File: src/rtl/load_store_unit.sv
// rtl/load_store_unit.sv - load/store unit with lane steering, alignment exceptions and a handshake bus
// Optional bus-wait timeout (buserr) is built in when LSU_TIMEOUT_EN is defined.

`ifndef EXE_LB_OP
`define EXE_LB_OP  8'b11100000
`define EXE_LBU_OP 8'b11100100
`define EXE_LH_OP  8'b11100001
`define EXE_LHU_OP 8'b11100101
`define EXE_LW_OP  8'b11100011
`define EXE_SB_OP  8'b11101000
`define EXE_SH_OP  8'b11101001
`define EXE_SW_OP  8'b11101011
`endif

module load_store_unit #(
   parameter int ADDR_W  = 32,
   parameter int TIMEOUT = 255
) (
   input  logic              clk,
   input  logic              resetn,
   input  logic              in_valid,
   output logic              in_ready,
   input  logic [7:0]        op,
   input  logic [ADDR_W-1:0] addr,
   input  logic [31:0]       wdata_in,
   output logic              bus_req,
   output logic              bus_we,
   output logic [3:0]        bus_be,
   output logic [ADDR_W-1:0] bus_addr,
   output logic [31:0]       bus_wdata,
   input  logic              bus_ack,
   input  logic [31:0]       bus_rdata,
   output logic              done,
   output logic [31:0]       result,
   output logic              adel,
   output logic              ades,
   output logic              buserr,
   output logic [ADDR_W-1:0] badvaddr
);

   if (TIMEOUT < 1 || TIMEOUT > 65535) begin : g_bad_timeout
      $error("load_store_unit: TIMEOUT must be within 1..65535");
   end

   typedef enum logic [1:0] {S_IDLE, S_BUS, S_RESP} state_t;

   // sz: 0 byte, 1 half, 2 word
   typedef struct packed {
      logic       ld;
      logic       st;
      logic [1:0] sz;
      logic       sx;
   } dec_t;

   function automatic dec_t decode(input logic [7:0] o);
      dec_t d;
      d = '0;
      case (o)
         `EXE_LB_OP:  begin d.ld = 1'b1; d.sz = 2'd0; d.sx = 1'b1; end
         `EXE_LBU_OP: begin d.ld = 1'b1; d.sz = 2'd0; end
         `EXE_LH_OP:  begin d.ld = 1'b1; d.sz = 2'd1; d.sx = 1'b1; end
         `EXE_LHU_OP: begin d.ld = 1'b1; d.sz = 2'd1; end
         `EXE_LW_OP:  begin d.ld = 1'b1; d.sz = 2'd2; end
         `EXE_SB_OP:  begin d.st = 1'b1; d.sz = 2'd0; end
         `EXE_SH_OP:  begin d.st = 1'b1; d.sz = 2'd1; end
         `EXE_SW_OP:  begin d.st = 1'b1; d.sz = 2'd2; end
         default:     d = '0;
      endcase
      return d;
   endfunction

   state_t              state_q, state_d;
   logic [7:0]          op_q, op_d;
   logic [ADDR_W-1:0]   addr_q, addr_d;
   logic [31:0]         wdata_q, wdata_d;
   logic [31:0]         result_q, result_d;
   logic                adel_q, adel_d;
   logic                ades_q, ades_d;
   logic [ADDR_W-1:0]   badvaddr_q, badvaddr_d;
`ifdef LSU_TIMEOUT_EN
   localparam logic [15:0] TMO_LAST = 16'(TIMEOUT - 1);
   logic                buserr_q, buserr_d;
   logic [15:0]         cnt_q, cnt_d;
`endif

   dec_t        in_dec, q_dec;
   logic        in_mis;
   logic [1:0]  lane;
   logic [31:0] rd_shift;
   logic [31:0] load_val;
   logic [3:0]  be_val;
   logic [31:0] wd_val;
   logic        in_bus;

   assign in_dec = decode(op);
   assign q_dec  = decode(op_q);
   assign in_mis = ((in_dec.sz == 2'd1) && addr[0]) || ((in_dec.sz == 2'd2) && (addr[1:0] != 2'b00));
   assign lane   = addr_q[1:0];

   // Loads pick the addressed lane out of the full bus word.
   always_comb begin
      rd_shift = bus_rdata >> {lane, 3'b000};
      case (q_dec.sz)
         2'd0:    load_val = {{24{q_dec.sx & rd_shift[7]}}, rd_shift[7:0]};
         2'd1:    load_val = {{16{q_dec.sx & rd_shift[15]}}, rd_shift[15:0]};
         default: load_val = bus_rdata;
      endcase
   end

   always_comb begin
      case (q_dec.sz)
         2'd0: begin
            be_val = 4'b0001 << lane;
            wd_val = {4{wdata_q[7:0]}};
         end
         2'd1: begin
            be_val = 4'b0011 << lane;
            wd_val = {2{wdata_q[15:0]}};
         end
         default: begin
            be_val = 4'b1111;
            wd_val = wdata_q;
         end
      endcase
   end

   always_comb begin
      state_d    = state_q;
      op_d       = op_q;
      addr_d     = addr_q;
      wdata_d    = wdata_q;
      result_d   = result_q;
      adel_d     = adel_q;
      ades_d     = ades_q;
      badvaddr_d = badvaddr_q;
`ifdef LSU_TIMEOUT_EN
      buserr_d   = buserr_q;
      cnt_d      = cnt_q;
`endif
      case (state_q)
         S_IDLE: begin
            if (in_valid) begin
               op_d    = op;
               addr_d  = addr;
               wdata_d = wdata_in;
               // No-ops and misaligned accesses never touch the bus.
               if (!(in_dec.ld || in_dec.st) || in_mis) begin
                  state_d    = S_RESP;
                  result_d   = '0;
                  adel_d     = in_dec.ld & in_mis;
                  ades_d     = in_dec.st & in_mis;
                  badvaddr_d = in_mis ? addr : '0;
`ifdef LSU_TIMEOUT_EN
                  buserr_d   = 1'b0;
`endif
               end else begin
                  state_d = S_BUS;
`ifdef LSU_TIMEOUT_EN
                  cnt_d   = '0;
`endif
               end
            end
         end
         S_BUS: begin
            if (bus_ack) begin
               state_d  = S_RESP;
               result_d = q_dec.ld ? load_val : '0;
               adel_d   = 1'b0;
               ades_d   = 1'b0;
`ifdef LSU_TIMEOUT_EN
               buserr_d = 1'b0;
`endif
            end
`ifdef LSU_TIMEOUT_EN
            else if (cnt_q == TMO_LAST) begin
               state_d    = S_RESP;
               result_d   = '0;
               adel_d     = 1'b0;
               ades_d     = 1'b0;
               buserr_d   = 1'b1;
               badvaddr_d = addr_q;
            end else begin
               cnt_d = cnt_q + 16'd1;
            end
`endif
         end
         S_RESP:  state_d = S_IDLE;
         default: state_d = S_IDLE;
      endcase
   end

   always_ff @(posedge clk or negedge resetn) begin
      if (!resetn) begin
         state_q    <= S_IDLE;
         op_q       <= '0;
         addr_q     <= '0;
         wdata_q    <= '0;
         result_q   <= '0;
         adel_q     <= 1'b0;
         ades_q     <= 1'b0;
         badvaddr_q <= '0;
`ifdef LSU_TIMEOUT_EN
         buserr_q   <= 1'b0;
         cnt_q      <= '0;
`endif
      end else begin
         state_q    <= state_d;
         op_q       <= op_d;
         addr_q     <= addr_d;
         wdata_q    <= wdata_d;
         result_q   <= result_d;
         adel_q     <= adel_d;
         ades_q     <= ades_d;
         badvaddr_q <= badvaddr_d;
`ifdef LSU_TIMEOUT_EN
         buserr_q   <= buserr_d;
         cnt_q      <= cnt_d;
`endif
      end
   end

   // Bus outputs decode straight from state so reset drops them without waiting for a clock.
   assign in_bus    = (state_q == S_BUS);
   assign in_ready  = resetn & (state_q == S_IDLE);
   assign bus_req   = in_bus;
   assign bus_we    = in_bus & q_dec.st;
   assign bus_be    = in_bus ? be_val : 4'b0000;
   assign bus_addr  = in_bus ? {addr_q[ADDR_W-1:2], 2'b00} : '0;
   assign bus_wdata = (in_bus && q_dec.st) ? wd_val : 32'd0;
   assign done      = (state_q == S_RESP);
   assign result    = result_q;
   assign adel      = adel_q;
   assign ades      = ades_q;
   assign badvaddr  = badvaddr_q;
`ifdef LSU_TIMEOUT_EN
   assign buserr    = buserr_q;
`else
   assign buserr    = 1'b0;
`endif

endmodule

File: config.mk
export PLATFORM = ihp-sg13g2
export DESIGN_NAME = load_store_unit
export DESIGN_NICKNAME = d
export VERILOG_FILES = /design/src/rtl/load_store_unit.sv
export SDC_FILE = /design/constraint.sdc
export NUM_CORES = 1
export LEC_CHECK = 0
export ABC_CLOCK_PERIOD_IN_PS = 1490
export BUFFER_PORTS_ARGS = -buffer_cell sg13g2_buf_2
export CAP_MARGIN = 20
export CORE_MARGIN = 18
export CORE_UTILIZATION = 44
export CTS_CLUSTER_SIZE = 7
export DETAILED_ROUTE_END_ITERATION = 10
export PLACE_DENSITY_LB_ADDON = 0.3
export SLEW_MARGIN = 20
export SYNTH_ARGS = -nofsm -noshare
export SYNTH_HDL_FRONTEND = slang
export SYNTH_SLANG_ARGS = --single-unit
File: constraint.sdc
create_clock -name clk -period 1.49 [get_ports clk]
set_input_delay 0.298 -clock clk [delete_from_list [all_inputs] [get_ports clk]]
set_output_delay 0.298 -clock clk [all_outputs]
set_load 0.02 [all_outputs]
==> results by group, run 1 <==
Cells and area
  – Layout area overhead: 42.6%
  – Nets: 1236
  – Most frequent cells in the layout: buf_2 (250), o21ai_1 (144), dfrbpq_1 (135)
  – Filler cell count: 1395
  – Non-filler cells, final: 1138
  – Share of cells above drive strength 1: a little over a third
  – Most common cell after layout, fill and taps aside: buf_2
  – Fin area: 18100 sq um
  – Antenna Diode Count: 0

Placement
  – Post-DP HPWL: about 25000 microns
  – I/O Buffers: 243
  – RD Place Congestion: 0.579
  – Placed cell count: 1045
  – Cell Area, Placed: 15400 sq um

Yosys
  – Post-synthesis mux area share: 8.44%
  – Mean Syn Cell Area: about 17 sq um
  – Xor and xnor area share after synthesis: 0%
  – Flops & latches, synth: 140
  – Simple-gate share of the synthesized area: 15.0%
  – Post-synth cell types: 34
  – Post-synthesis sequential area ratio: 54.0%
  – Post-synth top area share: 54.0%
  – Compound-Gate Fraction of Synth Area: 15.9%
  – Synth top area cells: dfrbpq_1 (54%), o21ai_1 (10%), mux2_1 (8.1%), nand2_1 (5.1%), and2_1 (3.4%)
  – Ys Warns: 1
  – Combinational family with the most area after synthesis: compound AO/OA/AOI/OAI gates
  – Cell count after synthesis: 742
  – Area leader, netlist: dfrbpq_1
  – Syn Std Cell Area: 12700 sq um

Min path
  – Hold Path Class: in -> reg

Pwr
  – Seq pwr share: around 50%
  – P_leak: 792 nW
  – Internal Power: between 9 and 10 mW
  – Power density over the cells: around 620 nW/um^2
  – Logic pwr share: 8.7%
  – Overall Power: about 11 mW
  – Worst IR Drop VDD: 12200 uV
  – Sw Pwr: 2.04 mW
  – Clock Power Share: 41.0%
  – Switching share of power: a little under a fifth

Detailed routing
  – DR WL/cell: 28.7 microns
  – Drt total wl: 32700 microns
  – DR iter-0 viols: approximately 320
  – Via density: 5.74
  – DRT Pass-1 Iters: 4
  – Via Count: 6534
  – Post-route ant nets: 0
  – DRC viols: 0

CTS
  – Sinks on the clock net: 140
  – Worst skew pair latency: 0.38 ns
  – CTS tree: built
  – H-tree levels: 5
  – Clk buf depth: 3
  – Root buffer cell: buf_8
  – CTS clk-pin slew, worst paths: around 0.03 ns
  – CTS Buf Count: 49
  – Hold bufs inserted after CTS: 0

STA
  – RSZ-0062 raised after global routing: yes
  – Fin. max-slew vios: 0
  – Clk_skew: 0.0145 ns
  – Fmax: 544 MHz
  – Final setup fails: 37
  – Max-fanout violation count: 1
  – Period utilisation layout: 123%
  – Normalized max-slew margin: a little under 90%
  – Hold Vio Cnt, Final: 0
  – Worst setup margin: -0.347 ns
  – Worst slew pin tran: 0.270 ns
  – Final worst path period need: between 1.5 and 2 ns

Floorplanning
  – Die W: around 210 microns
  – Core area: between 20000 and 30000 sq um
  – Tapcells: 0
  – Die Y: approximately 200 microns
  – # IOs: approximately 250
  – Starting density of the core: between 40 and 50%
  – Cell row count: 44
  – Die ar.: 42400 sq um

Run
  – Max-capacitance violation count: 0

Critical path
  – Crit path kind: reg -> out
  – Crit path DAT: 1.54 ns
  – CP Data Required Time: 1.19 ns
  – Setup crit end kind: output pin
  – Peak fanout along the critical path: 8
  – Startpoint Class: flop

Global routing
  – Metal4 GRT Util: less than 1%
  – Largest net degree at the start of global routing: 17
  – Tot GR Track Use: 10.1%
  – GRT overflow: 0
  – Global Route Metal2 Usage: 24.3%
  – Metal3 usage: 16.9%
  – First-pass GRT wire length: 48700 microns
  – Vias in the first global route: 6934
  – Initial antenna violation count: 0
  – Top Usage Layer GRT: Metal2

Run status
  – Failing checks: fanout limit, setup timing
  – Status: complete, but fails checks
cells by family (layout without fill, tap and decap cells):
group | count (synthesis) | in the layout
and+or+nand+nor | 220 | 220
other | 1 | 3
muxes | 58 | 58
buffers and inverters | 110 | 504
AOI/OAI and AO/OA | 213 | 213
DFF | 140 | 140
cell usage after synthesis:
| cell | instances |
|---|---|
| a221oi_1 | 1 |
| mux2_1 | 57 |
| nor2_1 | 3 |
| or4_1 | 1 |
| nor4_1 | 4 |
| inv_8 | 1 |
| nor4_2 | 2 |
| nand4_1 | 2 |
| buf_4 | 4 |
| and4_1 | 2 |
| nor2b_1 | 8 |
| nand3_1 | 28 |
| inv_1 | 45 |
| or2_1 | 10 |
| or3_1 | 2 |
| buf_2 | 21 |
| nand2b_2 | 1 |
| nand2b_1 | 9 |
| nor3_1 | 5 |
| and2_1 | 48 |
| and3_1 | 2 |
| o21ai_1 | 144 |
| mux4_1 | 1 |
| buf_1 | 35 |
| a21o_1 | 5 |
| dfrbpq_1 | 140 |
| nand2_1 | 90 |
| a22oi_1 | 33 |
| tielo | 1 |
| nor2_2 | 2 |
| buf_8 | 3 |
| inv_2 | 1 |
| a21oi_1 | 30 |
| nand3b_1 | 1 |
stage by stage:
stage	utilization, %	hold WS, ns	setup TNS, ns	setup WS (ns)
5_1_grt	64.3	0.0595	-14.59	-0.447
3_5_place_dp	54.6	0.275	-0.434	-0.0329
6_report	64.3	0.109	-10.74	-0.347
3_3_place_gp	54.6	0.273	-0.0314	-0.0104
2_1_floorplan	-	0.260	0	0.180
4_1_cts	63.6	0.0956	-9.38	-0.245
what timing repair did:
| action | in CTS | in global routing |
|---|---|---|
| setup endpoints to repair | 57 | 54 |
| setup buffers | 28 | 15 |
| resized for setup | 106 | 19 |
| gates cloned | 0 | 0 |
| pin swaps | 28 | 7 |
path summary, 6_finish.rpt:
| kind | startpoint | endpoint | slack [ns] | cells past startpoint |
|---|---|---|---|---|
| hold reg to reg | addr_q[26] | addr_q[26] | 0.28 | 2 |
| setup / recovery | op_q[4] | bus_wdata[2] | -0.35 | 10 |
| max in group asynchronous | resetn | result[27] | 0.80 | 4 |
| hold / removal | wdata_in[23] | wdata_q[23] | 0.11 | 2 |
| min in group asynchronous | resetn | badvaddr[7] | 0.32 | 2 |
| setup reg to reg | op_q[5] | result[23] | 0.11 | 9 |
area by class of cell:
class | instances | area [sq um] | share of cell area [%]
clock buffers | 49 | 1500 | 8.30
inverters | 47 | 274 | 1.51
flip-flops and latches | 140 | 6870 | 37.9
tie cells | 3 | 21.8 | 0.120
clock inverters | 12 | 65.3 | 0.360
repair buffers | 396 | 4180 | 23.1
multi-input cells | 491 | 5210 | 28.7
worst max-delay path, cell delays in order (launching register included):
cell      delay, ns
dfrbpq_1       0.17
nand2b_1       0.09
buf_4          0.09
nor3_2         0.07
buf_1          0.09
nand4_1        0.16
buf_4          0.17
inv_4          0.04
buf_8          0.07
and2_1         0.10
buf_2          0.11
power groups by stage:
stage                     Sequential [mW]  Combinational, mW  Clock [mW]
after floorplan                      5.59              0.554           0
after global placement               5.65              0.866           0
after detailed placement             5.65              0.878           0
after CTS                            5.63              0.946        4.61
after global routing                 5.66               1.05        4.81
final                                5.63              0.969        4.58
registers in the layout, indices dropped and copies added, names as in the netlist:
name / flops
state_q: 2
result: 32
ades: 1
addr_q: 32
badvaddr: 32
op_q: 8
adel: 1
wdata_q: 32
per-layer routing:
layer   vias up  wire [microns]
Metal1     3435               -
Metal2     3006           17000
Metal3       93           15200
Metal4        0             425
Metal5        -               0
Note: power is estimated with default switching activity, not from simulation.
==> inputs of run 2 (changes only) <==
- ABC_CLOCK_PERIOD_IN_PS: 1490 -> 1800
- CELL_PAD_IN_SITES_DETAIL_PLACEMENT: unset -> 0
- CELL_PAD_IN_SITES_GLOBAL_PLACEMENT: unset -> 1
- CORE_UTILIZATION: 44 -> 41
- clock period: 1.49 -> 1.8 ns (I/O delays scaled with it)
==> run 2 against run 1 <==
- the flow still finishes with violations (fanout limit, setup timing)
- critical path depth shrank 1
- worst setup slack gained 0.28 ns
- wire length shrank 0.36%
- cell count shrank 2.6%
- first-iteration DRC count grew 4.1%
- register-to-register slack gained 0.28 ns
- hold slack gained 0.063 ns
- critical endpoint is now bus_wdata[26]
- sequential share of layout area grew 2.3 points
- core utilization shrank 8.3 points
- cell area shrank 5.6%
==> results by group, run 2 (synthesis gave the netlist of run 1 again) <==
CTS
  – CTS clk-pin slew, worst paths: 0.02 ns (about the same)
  – Sinks on the clock net: 140 (unchanged)
  – Hold bufs inserted after CTS: 0 (unchanged)
  – Clk buf depth: 3 (unchanged)
  – Root buffer cell: buf_8
  – Worst skew pair latency: 0.37 ns (about the same)
  – H-tree levels: 5 (unchanged)
  – CTS tree: built
  – CTS Buf Count: 49 (unchanged)

Floorplanning
  – Cell row count: 46 (+4.5%)
  – Starting density of the core: 41.6% (-3.5 points)
  – Die ar.: 45000 sq um (+6.0%)
  – Core area: 30500 sq um (+8.4%)
  – Die Y: 212 microns (+3.0%)
  – # IOs: 247 (unchanged)
  – Tapcells: 0 (unchanged)
  – Die W: 212 microns (+3.0%)

Placement
  – I/O Buffers: 243 (unchanged)
  – Placed cell count: 1032 (-1.2%)
  – Pre-CTS WS: 0.120 ns (+0.152 ns)
  – Post-DP HPWL: 25700 microns (+2.3%)
  – RD Place Congestion: 0.571 (-1.4%)
  – Cell Area, Placed: 15200 sq um (-1.4%)

Run status
  – Status: complete, but fails checks
  – Failing checks: fanout limit, setup timing

Detailed routing
  – DRC viols: 0 (unchanged)
  – Via Count: 6402 (-2.0%)
  – DR WL/cell: 29.4 microns (+2.3%)
  – DRT Pass-1 Iters: 4 (unchanged)
  – Post-route ant nets: 0 (unchanged)
  – Drt total wl: 32600 microns (-0.36%)
  – Via density: 5.78 (+0.63%)
  – DR iter-0 viols: 331 (+4.1%)

Min path
  – Hold Path Class: in -> reg

Global routing
  – Vias in the first global route: 6690 (-3.5%)
  – First-pass GRT wire length: 48200 microns (-1.1%)
  – Tot GR Track Use: 9.55% (-0.56 points)
  – Initial antenna violation count: 0 (unchanged)
  – Largest net degree at the start of global routing: 17 (unchanged)
  – GRT overflow: 0 (unchanged)

Cells and area
  – Final Core Density: 56.0% (-8.3 points)
  – Multi-input gate area: 5080 sq um (-2.5%)
  – Most common cell after layout, fill and taps aside: buf_2
  – Filler cell count: 1721 (+23%)
  – Nets: 1206 (-2.4%)
  – Antenna Diode Count: 0 (unchanged)
  – FF/Latch Area: 6870 sq um (unchanged)
  – Share of cells above drive strength 1: 31.2% (-4.8 points)
  – Layout area overhead: 34.6%
  – Most frequent cells in the layout: buf_2 (252), o21ai_1 (144), dfrbpq_1 (135)
  – Fin area: 17100 sq um (-5.6%)
  – Non-filler cells, final: 1108 (-2.6%)

Critical path
  – Setup crit end kind: output pin
  – Startpoint Class: flop
  – Peak fanout along the critical path: 8 (unchanged)
  – Crit path kind: reg -> out
  – Most frequent CP cell: buf_4
  – Crit-path max cell delay: 0.20 ns (+0.03 ns)
  – Crit path cell chain: nand2b_1, buf_4, nor4_2, buf_4, buf_8, nor2_2, nand2_2, a21oi_1, buf_2
  – CP Data Required Time: 1.44 ns (+0.25 ns)
  – Crit path DAT: 1.51 ns (-0.03 ns)
  – Crit-path slowest cell: nor4_2

Pwr
  – Seq pwr share: 50.7% (+0.3 points)
  – Worst IR Drop VDD: 8180 uV (-33%)
  – Internal Power: 7.53 mW (-18%)
  – Power density over the cells: 537 nW/um^2 (-13%)
  – Clock Power Share: 41.3% (+0.3 points)
  – Overall Power: 9.19 mW (-18%)
  – Sw Pwr: 1.66 mW (-19%)
  – P_leak: 962 nW (+22%)
  – Logic pwr share: 8.0% (-0.7 points)
  – Switching share of power: 18.0% (-0.19 points)

STA
  – Clk_skew: 0.00581 ns (-0.00871 ns)
  – Hold Vio Cnt, Final: 0 (unchanged)
  – RSZ-0062 raised after global routing: yes
  – Worst setup margin: -0.0696 ns (+0.277 ns)
  – Fin. max-slew vios: 0 (unchanged)
  – Final setup fails: 24 (-35%)
  – Worst slew pin tran: 0.428 ns (+0.158 ns)
  – Fmax: 535 MHz
  – Period utilisation layout: 104%
  – TNS Setup: -0.973 ns (+9.77 ns)
  – Max-fanout violation count: 1 (unchanged)
  – Final worst path period need: 1.87 ns
  – Normalized max-slew margin: 82.9% (-6.3 points)
  – Hold_ws: 0.172 ns (+0.0630 ns)

Run
  – Max-capacitance violation count: 0 (unchanged)
==> run 2: cell count changes in the layout (fill, tap and decap cells not counted), sizes merged <==
cell	change
buf	-30
==> run 2: final timing paths <==
kind                       startpoint       endpoint  slack [ns]  depth (start not counted)
max                           op_q[4]  bus_wdata[26]       -0.07                          9
min                           bus_ack     state_q[0]        0.17                          2
max reg2reg                   op_q[4]      result[1]        0.39                          8
min reg2reg                   op_q[4]        op_q[4]        0.28                          2
max in group asynchronous      resetn    wdata_q[12]        0.91                          4
min in group asynchronous      resetn      addr_q[4]        0.24                          1
==> run 2: critical path: cells and delay by family (launching register included) <==
family	cells	cell delay (ns)
buffers and inverters	4	0.45
AO/OA/AOI/OAI	1	0.07
AND/OR/NAND/NOR	4	0.45
flip-flops	1	0.17
==> run 2: area by class of cell <==
type	instances	area share [%]
inverter	47	1.60
sequential	140	40.2
clock buffer	49	8.79
timing repair buffer	366	19.3
tie	3	0.127
clock inverter	12	0.382
multi-input combinational	491	29.7
==> run 2: power groups by stage <==
stage                     clock network, mW  registers, mW  logic (mW)
after floorplan                           0           4.63       0.459
after global placement                    0           4.69       0.695
after detailed placement                  0           4.68       0.700
after CTS                              3.83           4.66       0.726
after global routing                   3.99           4.68       0.809
final                                  3.79           4.66       0.736
==> run 2: routing by layer <==
layer | GRT usage [%] | up-vias | wire (microns)
Metal4 | 0 | 0 | 486
Metal1 | - | 3384 | -
Metal2 | 22.9 | 2936 | 16600
Metal3 | 16.0 | 82 | 15400
Metal5 | 0 | - | 0
==> run 2: timing repair <==
item / 4_1_cts / 5_1_grt
pin swaps: 6 / 7
gates resized for setup: 20 / 20
gates cloned: 0 / 0
setup buffers: 15 / 0
endpoints found under the setup margin: 44 / 40
